$ cat src/rtl/obstacle_scheduler_pkg.sv
// Shared types and default geometry for the obstacle scheduler and its slot registers.
// Slot type encoding, game state codes and default X/Y constants live here.
package obstacle_scheduler_pkg;

   typedef enum logic [1:0] {
      OBS_NONE  = 2'd0,
      OBS_HIGH1 = 2'd1,
      OBS_LOW2  = 2'd2,
      OBS_LOW3  = 2'd3
   } obs_type_t;

   // Player/game state codes shared with the rest of the game logic.
   typedef enum logic [2:0] {
      RUN1  = 3'd0,
      RUN2  = 3'd1,
      JUMP  = 3'd2,
      DUCK1 = 3'd3,
      DUCK2 = 3'd4,
      FAIL1 = 3'd5,
      FAIL2 = 3'd6
   } game_state_t;

   localparam int DEF_COOLDOWN = 18;
   localparam int DEF_X_START  = 780;
   localparam int DEF_X_END    = 80;
   localparam int DEF_Y_HIGH_A = 160;
   localparam int DEF_Y_HIGH_B = 200;
   localparam int DEF_Y_LOW    = 245;

   // Both rand codes 0 and 1 give a single high obstacle; only the row differs.
   function automatic obs_type_t type_from_rand(input logic [1:0] sel);
      case (sel)
         2'd0, 2'd1: type_from_rand = OBS_HIGH1;
         2'd2:       type_from_rand = OBS_LOW2;
         default:    type_from_rand = OBS_LOW3;
      endcase
   endfunction

endpackage

$ cat src/rtl/obstacle_slot.sv
// One obstacle slot: occupied flag, type, and sprite origin.
// Allocate, scroll, retire and clear are all applied on the clock edge.
module obstacle_slot
   import obstacle_scheduler_pkg::*;
#(
   parameter int X_START = DEF_X_START,
   parameter int X_END   = DEF_X_END
) (
   input  logic      CLK,
   input  logic      RESET,
   input  logic      clear,
   input  logic      alloc,
   input  logic      move,
   input  obs_type_t alloc_type,
   input  logic [9:0] alloc_y,
   output logic      busy,
   output obs_type_t kind,
   output logic [9:0] x,
   output logic [9:0] y
);

   localparam logic [9:0] XS = 10'(X_START);
   localparam logic [9:0] XE = 10'(X_END);

   // alloc is only raised on a free slot and move only acts on a busy one,
   // so the two never compete for the same slot in one cycle.
   always_ff @(posedge CLK or posedge RESET) begin
      if (RESET) begin
         busy <= 1'b0;
         kind <= OBS_NONE;
         x    <= XS;
         y    <= '0;
      end else if (clear) begin
         busy <= 1'b0;
         kind <= OBS_NONE;
         x    <= XS;
      end else if (alloc) begin
         busy <= 1'b1;
         kind <= alloc_type;
         x    <= XS;
         y    <= alloc_y;
      end else if (move && busy) begin
         if (x <= XE) begin
            busy <= 1'b0;
            kind <= OBS_NONE;
            x    <= XS;
         end else begin
            x <= x - 10'd1;
         end
      end
   end

endmodule

$ cat src/rtl/obstacle_scheduler.sv
// Spawns obstacles into three slots after a spawn-tick cooldown and scrolls them left.
// Slots retire once they pass the left threshold and become free for later spawns.
module obstacle_scheduler
   import obstacle_scheduler_pkg::*;
#(
   parameter int COOLDOWN = DEF_COOLDOWN,
   parameter int X_START  = DEF_X_START,
   parameter int X_END    = DEF_X_END,
   parameter int Y_HIGH_A = DEF_Y_HIGH_A,
   parameter int Y_HIGH_B = DEF_Y_HIGH_B,
   parameter int Y_LOW    = DEF_Y_LOW
) (
   input  logic            CLK,
   input  logic            RESET,
   input  logic            run,
   input  logic            clear,
   input  logic            tick_spawn,
   input  logic            tick_move,
   input  logic [12:0]     rand_val,
   output logic [2:0]      slot_busy,
   output logic [2:0][1:0] slot_type,
   output logic [2:0][9:0] slot_x,
   output logic [2:0][9:0] slot_y,
   output logic            spawn_pulse,
   output logic [1:0]      spawn_slot
);

   localparam logic [4:0] COOL_CNT = 5'(COOLDOWN);

   logic [4:0] cnt;
   logic [2:0] alloc;
   logic [1:0] free_idx;
   logic       any_free;
   logic       spawn_now;
   logic       move_now;
   obs_type_t  alloc_type;
   logic [9:0] alloc_y;
   logic       unused_rand_bits;

   assign unused_rand_bits = ^rand_val[12:2];

   // Free-slot search looks at the pre-edge busy flags, so a slot retiring
   // this cycle is not reused until a later spawn tick.
   always_comb begin
      any_free = ~&slot_busy;
      free_idx = 2'd0;
      if (!slot_busy[0])      free_idx = 2'd0;
      else if (!slot_busy[1]) free_idx = 2'd1;
      else                    free_idx = 2'd2;
      spawn_now  = run && !clear && tick_spawn && (cnt >= COOL_CNT) && any_free;
      move_now   = run && !clear && tick_move;
      alloc      = '0;
      if (spawn_now) alloc[free_idx] = 1'b1;
      alloc_type = type_from_rand(rand_val[1:0]);
      case (rand_val[1:0])
         2'd0:    alloc_y = 10'(Y_HIGH_A);
         2'd1:    alloc_y = 10'(Y_HIGH_B);
         default: alloc_y = 10'(Y_LOW);
      endcase
   end

   // Cooldown saturates at COOLDOWN while every slot is occupied.
   always_ff @(posedge CLK or posedge RESET) begin
      if (RESET) begin
         cnt         <= '0;
         spawn_pulse <= 1'b0;
         spawn_slot  <= '0;
      end else if (clear) begin
         cnt         <= '0;
         spawn_pulse <= 1'b0;
      end else begin
         spawn_pulse <= spawn_now;
         if (spawn_now) begin
            cnt        <= '0;
            spawn_slot <= free_idx;
         end else if (run && tick_spawn && (cnt < COOL_CNT)) begin
            cnt <= cnt + 5'd1;
         end
      end
   end

   for (genvar i = 0; i < 3; i++) begin : g_slot
      obstacle_slot #(
         .X_START (X_START),
         .X_END   (X_END)
      ) u_slot (
         .CLK        (CLK),
         .RESET      (RESET),
         .clear      (clear),
         .alloc      (alloc[i]),
         .move       (move_now),
         .alloc_type (alloc_type),
         .alloc_y    (alloc_y),
         .busy       (slot_busy[i]),
         .kind       (slot_type[i]),
         .x          (slot_x[i]),
         .y          (slot_y[i])
      );
   end

endmodule

$ cat config.mk
export PLATFORM = ihp-sg13g2
export DESIGN_NAME = obstacle_scheduler
export DESIGN_NICKNAME = d
export VERILOG_FILES = /design/src/rtl/obstacle_scheduler_pkg.sv /design/src/rtl/obstacle_slot.sv /design/src/rtl/obstacle_scheduler.sv
export SDC_FILE = /design/constraint.sdc
export NUM_CORES = 1
export LEC_CHECK = 0
export BUFFER_PORTS_ARGS = -buffer_cell sg13g2_buf_4
export CAP_MARGIN = 20
export CORE_AREA = 20 20 125 128
export CTS_CLUSTER_DIAMETER = 120
export DETAILED_ROUTE_END_ITERATION = 12
export DIE_AREA = 0 0 145 148
export PLACE_DENSITY = 0.85
export SLEW_MARGIN = 20
export SYNTH_ARGS = -nofsm -noshare
export SYNTH_HDL_FRONTEND = slang
export SYNTH_SLANG_ARGS = --single-unit
export TNS_END_PERCENT = 20
$ cat constraint.sdc
create_clock -name CLK -period 2 [get_ports CLK]
set_clock_uncertainty 0.15 [all_clocks]
set_input_delay 0.1 -clock CLK [delete_from_list [all_inputs] [get_ports CLK]]
set_output_delay 0.1 -clock CLK [all_outputs]
set_load 0.02 [all_outputs]
Word level (Yosys, flattened, before mapping)
Cells that the tools add are included.
{"block": "totals", "register_bits": 77, "in_bits": 19, "output_inout_bits": 72, "word_cells": 106}
{"block": "classes", "add_sub_neg": 4, "order_cmp": 7, "eq_ne": 2, "mux": 47, "bitwise": 1, "n_reduce_logical": 30}
{"operator": "2-to-1 mux 10 bit", "n": 12}
{"operator": "less-or-equal comparator 10 x 7 -> 1 bit, second input constant", "n": 3}
{"operator": "subtractor 10 x 1 -> 10 bit, second input constant", "n": 3}
{"operator": "2-to-1 mux 2 bit", "n": 14}
{"operator": "nonzero test 3 bit", "n": 7}
{"operator": "2-to-1 mux 5 bit", "n": 3}
{"operator": "2-to-1 mux 1 bit", "n": 14}
{"operator": "one-hot mux 7 bit (2 select lines)", "n": 1}
{"operator": "AND reduction 2 bit", "n": 7}
{"operator": "logical AND 1 bit", "n": 11}
{"operator": "adder 5 x 1 -> 5 bit, second input constant", "n": 1}
{"operator": "greater-or-equal comparator 5 bit, second input constant", "n": 1}
{"operator": "less-than comparator 5 bit, second input constant", "n": 1}
{"operator": "one-hot mux 2 bit (2 select lines)", "n": 1}
{"operator": "less-than comparator 2 x 3 -> 1 bit, second input constant", "n": 1}
{"operator": "2-to-1 mux 3 bit", "n": 1}
{"operator": "AND reduction 3 bit", "n": 1}
{"operator": "demux 1 bit (select 2 bit)", "n": 1}
{"operator": "== test 2 x 1 -> 1 bit, second input constant", "n": 1}
{"operator": "== test 2 bit, second input constant", "n": 1}
{"operator": "greater-or-equal comparator 2 x 1 -> 1 bit, second input constant", "n": 1}
{"operator": "zero test 1 bit", "n": 2}
{"operator": "zero test 2 bit", "n": 1}
{"operator": "OR reduction 2 bit", "n": 1}
{"operator": "NOT 1 bit", "n": 1}

Logic depth before layout (Yosys ltp)
Gate-level depths: netlist of the first run.
{"block": "logic_depth", "word_depth": 9, "mapped_depth": 8, "ltp_nobuf": 5}

Cells and area by module
A second synthesis of the first run with hierarchy kept.
{"block": "hier_totals", "hier_cells": 352, "area_unflattened_um2": 6511.9}
{"mod": "obstacle_slot", "instances": 3, "cells_per_inst": 100, "area_each_um2": 1905.1, "seq_area_each_um2": 1126.7}
{"mod": "obstacle_scheduler", "instances": 1, "cells_per_inst": 52, "area_each_um2": 796.5, "seq_area_each_um2": 391.9}

Worst setup path after synthesis of the first run
OpenSTA, ideal clock, no wires.
{"block": "synth_timing", "path_kind": "reg-to-reg", "from": "register g_slot[0].u_slot.busy", "to": "register g_slot[2].u_slot.y[3]", "setup_time_ns": 0.123, "arrival_ns": 1.091, "required_time_ns": 1.727, "path_slack_ns": 0.635, "stages_incl_launch_ff": 5, "n_path_buf": 0, "synth_period_minus_slack_ns": 1.365, "cell_sequence": "dfrbpq_1 -> nand4_1 -> nand2b_2 -> nor4_2 -> mux2_2"}
{"block": "synth_between", "elab_chain_len": 7, "word_cells_on_any_way": 11, "classes_between": "order compare: 2; mux: 4; reduce/logical: 5"}
{"item": "start: declaration", "line": "obstacle_slot.sv:16", "source": "output logic busy,"}
{"item": "start signal: assignment", "line": "obstacle_slot.sv:29", "source": "busy <= 1'b0;"}
{"item": "start signal: assignment", "line": "obstacle_slot.sv:34", "source": "busy <= 1'b0;"}
{"item": "start signal: assignment", "line": "obstacle_slot.sv:38", "source": "busy <= 1'b1;"}
{"item": "2-to-1 mux 2 bit", "line": "obstacle_scheduler.sv:47", "source": "if (!slot_busy[0]) free_idx = 2'd0;"}
{"item": "less-than comparator 2 x 3 -> 1 bit (implied by the code) / greater-or-equal comparator 2 x 1 -> 1 bit (equally long branches)", "line": "obstacle_scheduler.sv:53", "source": "if (spawn_now) alloc[free_idx] = 1'b1;"}
{"item": "logical AND 1 bit (implied by the code)", "line": "obstacle_scheduler.sv:53"}
{"item": "2-to-1 mux 1 bit (implied by the code)", "line": "obstacle_scheduler.sv:53"}
{"item": "demux 1 bit (select 2 bit)", "line": "obstacle_scheduler.sv:53"}
{"item": "2-to-1 mux 3 bit *", "line": "obstacle_scheduler.sv:53"}
{"item": "AND reduction 2 bit (no line) *"}
{"item": "end signal: assignment", "line": "obstacle_slot.sv:41", "source": "y <= alloc_y;"}
{"item": "end: declaration", "line": "obstacle_slot.sv:19", "source": "output logic [9:0] y"}
Every way passes the cells marked *; elsewhere a longest branch is shown, timed or not.
A chain may end at the register's enable or synchronous reset.

Worst setup path in the final report of the first run
{"block": "layout_timing", "from": "register g_slot[0].u_slot.x[0]", "to": "register g_slot[0].u_slot.x[3]"}
{"block": "layout_between", "elab_chain_len": 5, "word_cells_on_any_way": 6, "classes_between": "add/sub: 1; order compare: 1; mux: 4"}
{"item": "start: declaration", "line": "obstacle_slot.sv:18", "source": "output logic [9:0] x,"}
{"item": "start signal: assignment", "line": "obstacle_slot.sv:48", "source": "x <= x - 10'd1;"}
{"item": "subtractor 10 x 1 -> 10 bit / less-or-equal comparator 10 x 7 -> 1 bit (equally long branches)", "line": "obstacle_slot.sv:48, obstacle_slot.sv:43"}
{"item": "2-to-1 mux 10 bit *", "line": "obstacle_slot.sv:43", "source": "if (x <= XE) begin"}
{"item": "2-to-1 mux 10 bit *", "line": "obstacle_slot.sv:42", "source": "end else if (move && busy) begin"}
{"item": "2-to-1 mux 10 bit *", "line": "obstacle_slot.sv:37", "source": "end else if (alloc) begin"}
{"item": "2-to-1 mux 10 bit *", "line": "obstacle_slot.sv:33", "source": "end else if (clear) begin"}
Every way passes the cells marked *; elsewhere a longest branch is shown, timed or not. The select of a mux whose other input is x is not followed.

==> impl_metrics.py, run 1 <==
metrics = {
    "outcome": {
        "outcome": "complete, but fails checks",
        "violations": "max-fanout violations",
    },
    "routing": {
        "viasPerCell": 6.00,
        "wl_per_cell_um": 24.4,
        "first_pass_iters": 4,
        "drc": 0,
        "ant_nets": 0,
        "drt-total-wl_um": 11100,
        "drtIter0Drc": 205,
        "routed-via-count": 2718,
    },
    "worst_setup_path": {
        "critPathArrivalTime_ns": 1.68,
        "path_max_fanout": 7,
        "crit_type": "reg -> reg",
        "r2r-start": "g_slot[0].u_slot.x[0]",
        "startpoint": "g_slot[0].u_slot.x[0]",
        "start_kind": "flip-flop",
        "worstSetupEndpointType": "flip-flop",
        "r2r_end": "g_slot[0].u_slot.x[3]",
        "r2r_slack_ns": 0.39,
        "cp-endpoint": "g_slot[0].u_slot.x[3]",
        "required_ns": 2.07,
        "rr_worst_depth": 6,
    },
    "synthesis": {
        "synth-xor-area-share_pct": 1.75,
        "synth_compound_area_share_pct": 12.2,
        "synth_comb_area_leader": "simple AND/OR/NAND/NOR gates",
        "synthMuxAreaShare_pct": 3.21,
        "ys_ff_latch": 62,
        "synthFlopType": "dfrbpq_1",
        "synth_area_per_cell_um2": 16.3,
        "yosysWarnings": 1,
        "syn_area_um2": 5820,
        "yosysSeqAreaShare_pct": 52.2,
        "synth.distinct_cells": 34,
        "synth_cells": 356,
        "synthSimpleGateAreaFrac_pct": 24.0,
    },
    "power_and_ir_drop": {
        "leakage_nw": 260,
        "peakVddDrop_mv": 3.62,
        "power.density_nw_per_um2": 377,
        "report.power.total_mw": 2.77,
    },
    "timing": {
        "fmax_ghz": 0.620,
        "finalCriticalPeriod_ns": 1.61,
        "maxSlewViolCount": 0,
        "setup_tns_ns": 0,
        "tightest_slew_ns": 0.433,
        "maxSlewHeadroom_pct": 82.7,
        "whs_ns": 0.145,
        "period_share_pct": 80.6,
        "drv_fanout": 1,
        "rsz0062_at_grt": "no",
        "fin_ws_ns": 0.387,
        "setup_viol": 0,
        "hold_violations": 0,
    },
    "clock_tree": {
        "cts_inserted_buffers": 17,
        "cts_hold_buf": 8,
        "cts.sinks": 62,
        "clk_path_buf_depth": 2,
        "cts_tree": "built",
        "insertion_delay_ns": 0.33,
        "postCtsSetupBuffers": 0,
        "path_clk_slew_ns": 0.03,
        "postCtsResizedCells": 0,
        "h-tree-depth": 4,
        "root_buffer": "buf_4",
    },
    "die": {
        "die_x_um": 145,
        "start_util_pct": 54.5,
        "fp-row-count": 27,
        "dieArea_um2": 21500,
        "core_um2": 10700,
        "num_io_pins": 91,
        "tap-cell-count": 0,
        "fp.dieH_um": 148,
    },
    "layout": {
        "final_cell_mix": "71 x buf_4, 62 x dfrbpq_1, 29 x nor2_1, 29 x a21oi_1, 28 x inv_1",
        "nets": 472,
        "drive_gt1_share_pct": 21.9,
        "stdcell_count": 453,
        "n_fill_cell": 500,
        "diodes": 0,
        "area_growth_syn_to_layout_pct": 26.1,
        "layout_commonest_cell": "buf_4",
    },
    "placed_design": {
        "post-dp-hpwl_um": 8710,
        "gp_congestion": 0.575,
        "pre_cts_ws_ns": 0.394,
        "numPortBuffers": 70,
        "dpl.cell_count": 426,
    },
    "job": {
        "maxCapViolations": 0,
    },
    "global_route": {
        "grt_use_total_pct": 7.43,
        "antenna_found_initial": 0,
        "grt_max_degree": 17,
        "grt_overflow": 0,
        "grt_pass1_wl_um": 17900,
        "grt_pass1_vias": 2762,
    },
    "hold_path": {
        "hp-class": "reg -> reg",
    },
}
==> critical path, cell delays in order (launching register included) <==
cell and delay (ns):
dfrbpq_1 0.21, nor2_1 0.18, nand3_1 0.20, a21o_1 0.18, o21ai_1 0.33, buf_1 0.20
nor2_1 0.06
==> metal layers <==
metal	GRT usage, %	vias up	wire length [µm]
Metal1	-	1444	-
Metal2	19.7	1218	5960
Metal3	11.2	56	4750
Metal4	0	0	347
Metal5	0	-	0
==> power breakdown <==
group | total, mW | switching [mW] | internal, mW
Combinational | 0.129 | 0.0768 | 0.0518
Clock | 0.937 | 0.333 | 0.604
Sequential | 1.70 | 0.0103 | 1.69
Total | 2.77 | 0.420 | 2.35
==> registers in the layout, summed over array words and instances (netlist names) <==
register,count
cnt,5
g_slot.u_slot.busy,3
g_slot.u_slot.kind,6
g_slot.u_slot.x,30
g_slot.u_slot.y,15
spawn_pulse,1
spawn_slot,2
==> kinds of logic (layout without fill, tap and decap cells) <==
kind of cell           Yosys count  after routing
other                            1              9
multiplexers                    10             10
AND/OR/NAND/NOR                151            151
AO/OA/AOI/OAI                   71             71
XOR/XNOR                         7              7
flip-flops                      62             62
buffers and inverters           54            143
==> cell type report <==
class | instances | area, µm² | area share (%)
tie cells | 9 | 65.3 | 0.890
clock inverters | 2 | 10.9 | 0.148
clock buffers | 17 | 392 | 5.34
flip-flops and latches | 62 | 3040 | 41.4
repair buffers | 98 | 1290 | 17.6
multi-input cells | 239 | 2400 | 32.6
inverters | 26 | 142 | 1.93
==> Yosys cell counts (3+ instances only) <==
master / n / area (µm²)
xnor2_1: 7 / 102
nor2_1: 29 / 210
a21o_1: 8 / 102
nand3b_1: 3 / 38.1
dfrbpq_1: 62 / 3040
nand2b_1: 7 / 63.5
and3_1: 3 / 38.1
nand3_1: 13 / 118
a21oi_1: 29 / 263
nor3_1: 14 / 127
nand2_1: 26 / 189
a22oi_1: 9 / 97.6
inv_1: 26 / 142
mux2_1: 7 / 127
or2_1: 7 / 63.5
nor2b_1: 13 / 118
a221oi_1: 4 / 58.1
and2_1: 10 / 90.7
nand4_1: 7 / 76.2
or3_1: 5 / 63.5
nor4_1: 4 / 43.5
o21ai_1: 21 / 191
mux2_2: 3 / 59.9
buf_1: 25 / 181
==> how the worst min path moves through the flow <==
stage | from | end | slack (ns) | cells after the start
after floorplan | rand_val[1] | g_slot[0].u_slot.kind[1] | 0.06 | 2
after global placement | clear | g_slot[0].u_slot.busy | 0.11 | 2
after detailed placement | clear | g_slot[0].u_slot.busy | 0.11 | 2
after CTS | g_slot[0].u_slot.x[9] | g_slot[0].u_slot.x[9] | 0.15 | 2
after global routing | clear | g_slot[0].u_slot.busy | 0.14 | 3
final | g_slot[0].u_slot.x[9] | g_slot[0].u_slot.x[9] | 0.15 | 2
==> per-stage QoR <==
| stage | cell area [µm²] | util (%) |
|---|---|---|
| after global routing | 7340 | 68.7 |
| after global placement | 6800 | 63.7 |
| after CTS | 7340 | 68.7 |
| after detailed placement | 6800 | 63.7 |
| after floorplan | 5880 | - |
| final | 7340 | 68.7 |
Power figures use the tool's default switching activity.
==> run 2: changes to the inputs <==
--- a/config.mk
+++ b/config.mk
@@ -7,11 +7,11 @@
 export LEC_CHECK = 0
 export BUFFER_PORTS_ARGS = -buffer_cell sg13g2_buf_4
 export CAP_MARGIN = 20
-export CORE_AREA = 20 20 125 128
+export CORE_AREA = 20 20 132 135
 export CTS_CLUSTER_DIAMETER = 120
 export DETAILED_ROUTE_END_ITERATION = 12
-export DIE_AREA = 0 0 145 148
-export PLACE_DENSITY = 0.85
+export DIE_AREA = 0 0 152 155
+export PLACE_DENSITY = 0.8
 export SLEW_MARGIN = 20
 export SYNTH_ARGS = -nofsm -noshare
 export SYNTH_HDL_FRONTEND = slang
==> constraint.sdc (replaced) <==
create_clock -name CLK -period 1.3 [get_ports CLK]
set_clock_uncertainty 0.15 [all_clocks]
set_input_delay 0.065 -clock CLK [delete_from_list [all_inputs] [get_ports CLK]]
set_output_delay 0.065 -clock CLK [all_outputs]
set_load 0.02 [all_outputs]
==> impl_metrics.py, run 2 (synthesis results as in run 1) <==
metrics = {
    "worst_setup_path": {
        "crit_path_frequent_cell": "buf_4",
        "startpoint": "tick_spawn",
        "crit_type": "in -> reg",
        "critPathArrivalTime_ns": 1.33,
        "required_ns": 1.37,
        "path_max_fanout": 8,
        "crit_chain": "dlygate4sd3_1, buf_4, nand4_1, buf_4, nand2b_2, nor4_2, buf_4, mux2_2",
        "cpLargestDelayFamily": "buffers and inverters",
        "start_kind": "input port",
        "r2r-start": "cnt[4]",
        "critPathMaxStageDelay_ns": 0.35,
        "crit_slowest_cell": "dlygate4sd3_1",
        "worstSetupEndpointType": "flip-flop",
        "timing.critical_path.buf_inv": 4,
    },
    "timing": {
        "tightest_slew_ns": 0.256,
        "hold_violations": 9,
        "setup_viol": 0,
        "period_share_pct": 97.1,
        "finalCriticalPeriod_ns": 1.26,
        "rsz0062_at_grt": "yes",
        "maxSlewHeadroom_pct": 89.8,
        "setup_tns_ns": 0,
        "fmax_ghz": 0.792,
        "drv_fanout": 1,
        "maxSlewViolCount": 0,
        "whs_ns": -0.205,
    },
    "layout": {
        "nets": 525,
        "area_growth_syn_to_layout_pct": 35.8,
        "final_cell_mix": "75 x buf_4, 54 x dfrbpq_1, 51 x buf_1",
        "top_register": "g_slot.u_slot.x",
        "stdcell_count": 506,
        "diodes": 0,
        "drive_gt1_share_pct": 28.5,
        "top_regs": "g_slot.u_slot.x x30, g_slot.u_slot.y x15, g_slot.u_slot.kind x6",
        "layout_commonest_cell": "buf_4",
        "fin_area_um2": 7900,
        "largest_reg_flops": 30,
    },
    "die": {
        "fp.dieH_um": 155,
        "core_um2": 12300,
        "start_util_pct": 47.5,
        "fp-row-count": 29,
        "die_x_um": 152,
        "dieArea_um2": 23600,
        "num_io_pins": 91,
        "tap-cell-count": 0,
    },
    "clock_tree": {
        "clk_path_buf_depth": 2,
        "cts_tree": "built",
        "cts_hold_buf": 7,
        "root_buffer": "buf_4",
        "insertion_delay_ns": 0.34,
        "cts_inserted_buffers": 17,
        "h-tree-depth": 4,
        "cts.sinks": 62,
        "path_clk_slew_ns": 0.03,
    },
    "routing": {
        "viasPerCell": 5.87,
        "routed-via-count": 2970,
        "drc": 0,
        "ant_nets": 0,
        "drt-total-wl_um": 12300,
        "wl_per_cell_um": 24.4,
        "drtIter0Drc": 209,
        "first_pass_iters": 4,
    },
    "power_and_ir_drop": {
        "leakage_nw": 333,
        "power.density_nw_per_um2": 544,
        "report.power.total_mw": 4.30,
        "peakVddDrop_mv": 13.8,
    },
    "outcome": {
        "outcome": "complete, but fails checks",
        "violations": "negative hold slack, max-fanout violations",
    },
    "placed_design": {
        "numPortBuffers": 70,
        "dpl.cell_count": 465,
        "gp_congestion": 0.553,
        "dpl_cell_area_um2": 7150,
        "post-dp-hpwl_um": 9510,
    },
    "job": {
        "maxCapViolations": 0,
    },
    "global_route": {
        "grt_overflow": 0,
        "grt_max_degree": 17,
        "grt_use_total_pct": 7.31,
        "antenna_found_initial": 0,
        "grt_pass1_vias": 2913,
        "grt_pass1_wl_um": 19300,
    },
    "hold_path": {
        "min_from": "run",
        "hp-class": "in -> reg",
    },
}
run 2: cell count changes in the layout (fill, tap and decap cells not counted), sizes merged:
cell | before | now
buf | 107 | 161
dlygate4sd3 | 8 | 7
run 2: worst register-to-register path: stages, from the launching register on:
cell      delay, ns
dfrbpq_1       0.19
nand4_1        0.13
buf_4          0.12
nand2b_2       0.13
nor4_2         0.10
buf_4          0.15
mux2_2         0.18
run 2: worst paths after layout:
check | end | slack [ns] | cells past startpoint
min in group asynchronous | g_slot[0].u_slot.y[6] | 0.22 | 3
max | g_slot[2].u_slot.y[3] | 0.04 | 8
min | cnt[0] | -0.21 | 3
max in group asynchronous | g_slot[0].u_slot.y[7] | 0.37 | 5
max reg2reg | g_slot[2].u_slot.y[3] | 0.04 | 6
min reg2reg | g_slot[1].u_slot.x[9] | 0.15 | 2
run 2: metrics by stage:
step / worst slack (ns) / util [%]
global placement: 0.0283 / 58.4
global route: -0.0196 / 64.4
floorplan: -0.0646 / -
CTS: -0.000644 / 62.7
detailed placement: -0.0658 / 58.4
finish: 0.0371 / 64.4
run 2: cell type report:
class,instances,area (µm²)
timing repair buffer,151,1770
sequential,62,3050
multi-input combinational,239,2460
fill,608,4360
clock inverter,2,10.9
clock buffer,17,392
inverter,26,143
tie,9,65.3
run 2: where the power goes:
part           total, mW  internal [mW]  switching [mW]
clock               1.45          0.931           0.522
combinational      0.228         0.0965           0.131
sequential          2.62           2.61          0.0149
total               4.30           3.63           0.668
run 2: timing repair:
action | CTS | global route
setup buffers | 0 | 15
endpoints found under the setup margin | 13 | 48
endpoints found under the hold margin | 54 | 9
gates resized for setup | 2 | 31
pin swaps | 1 | 15
run 2: per-layer routing:
layer   share of wire, %  GRT usage, %  up-vias  wire [µm]
Metal5              0.12             0        -         15
Metal4               2.4             0        2        295
Metal3                41          10.6       69       5020
Metal2                57          19.9     1354       7000
Metal1                 -             -     1545          -
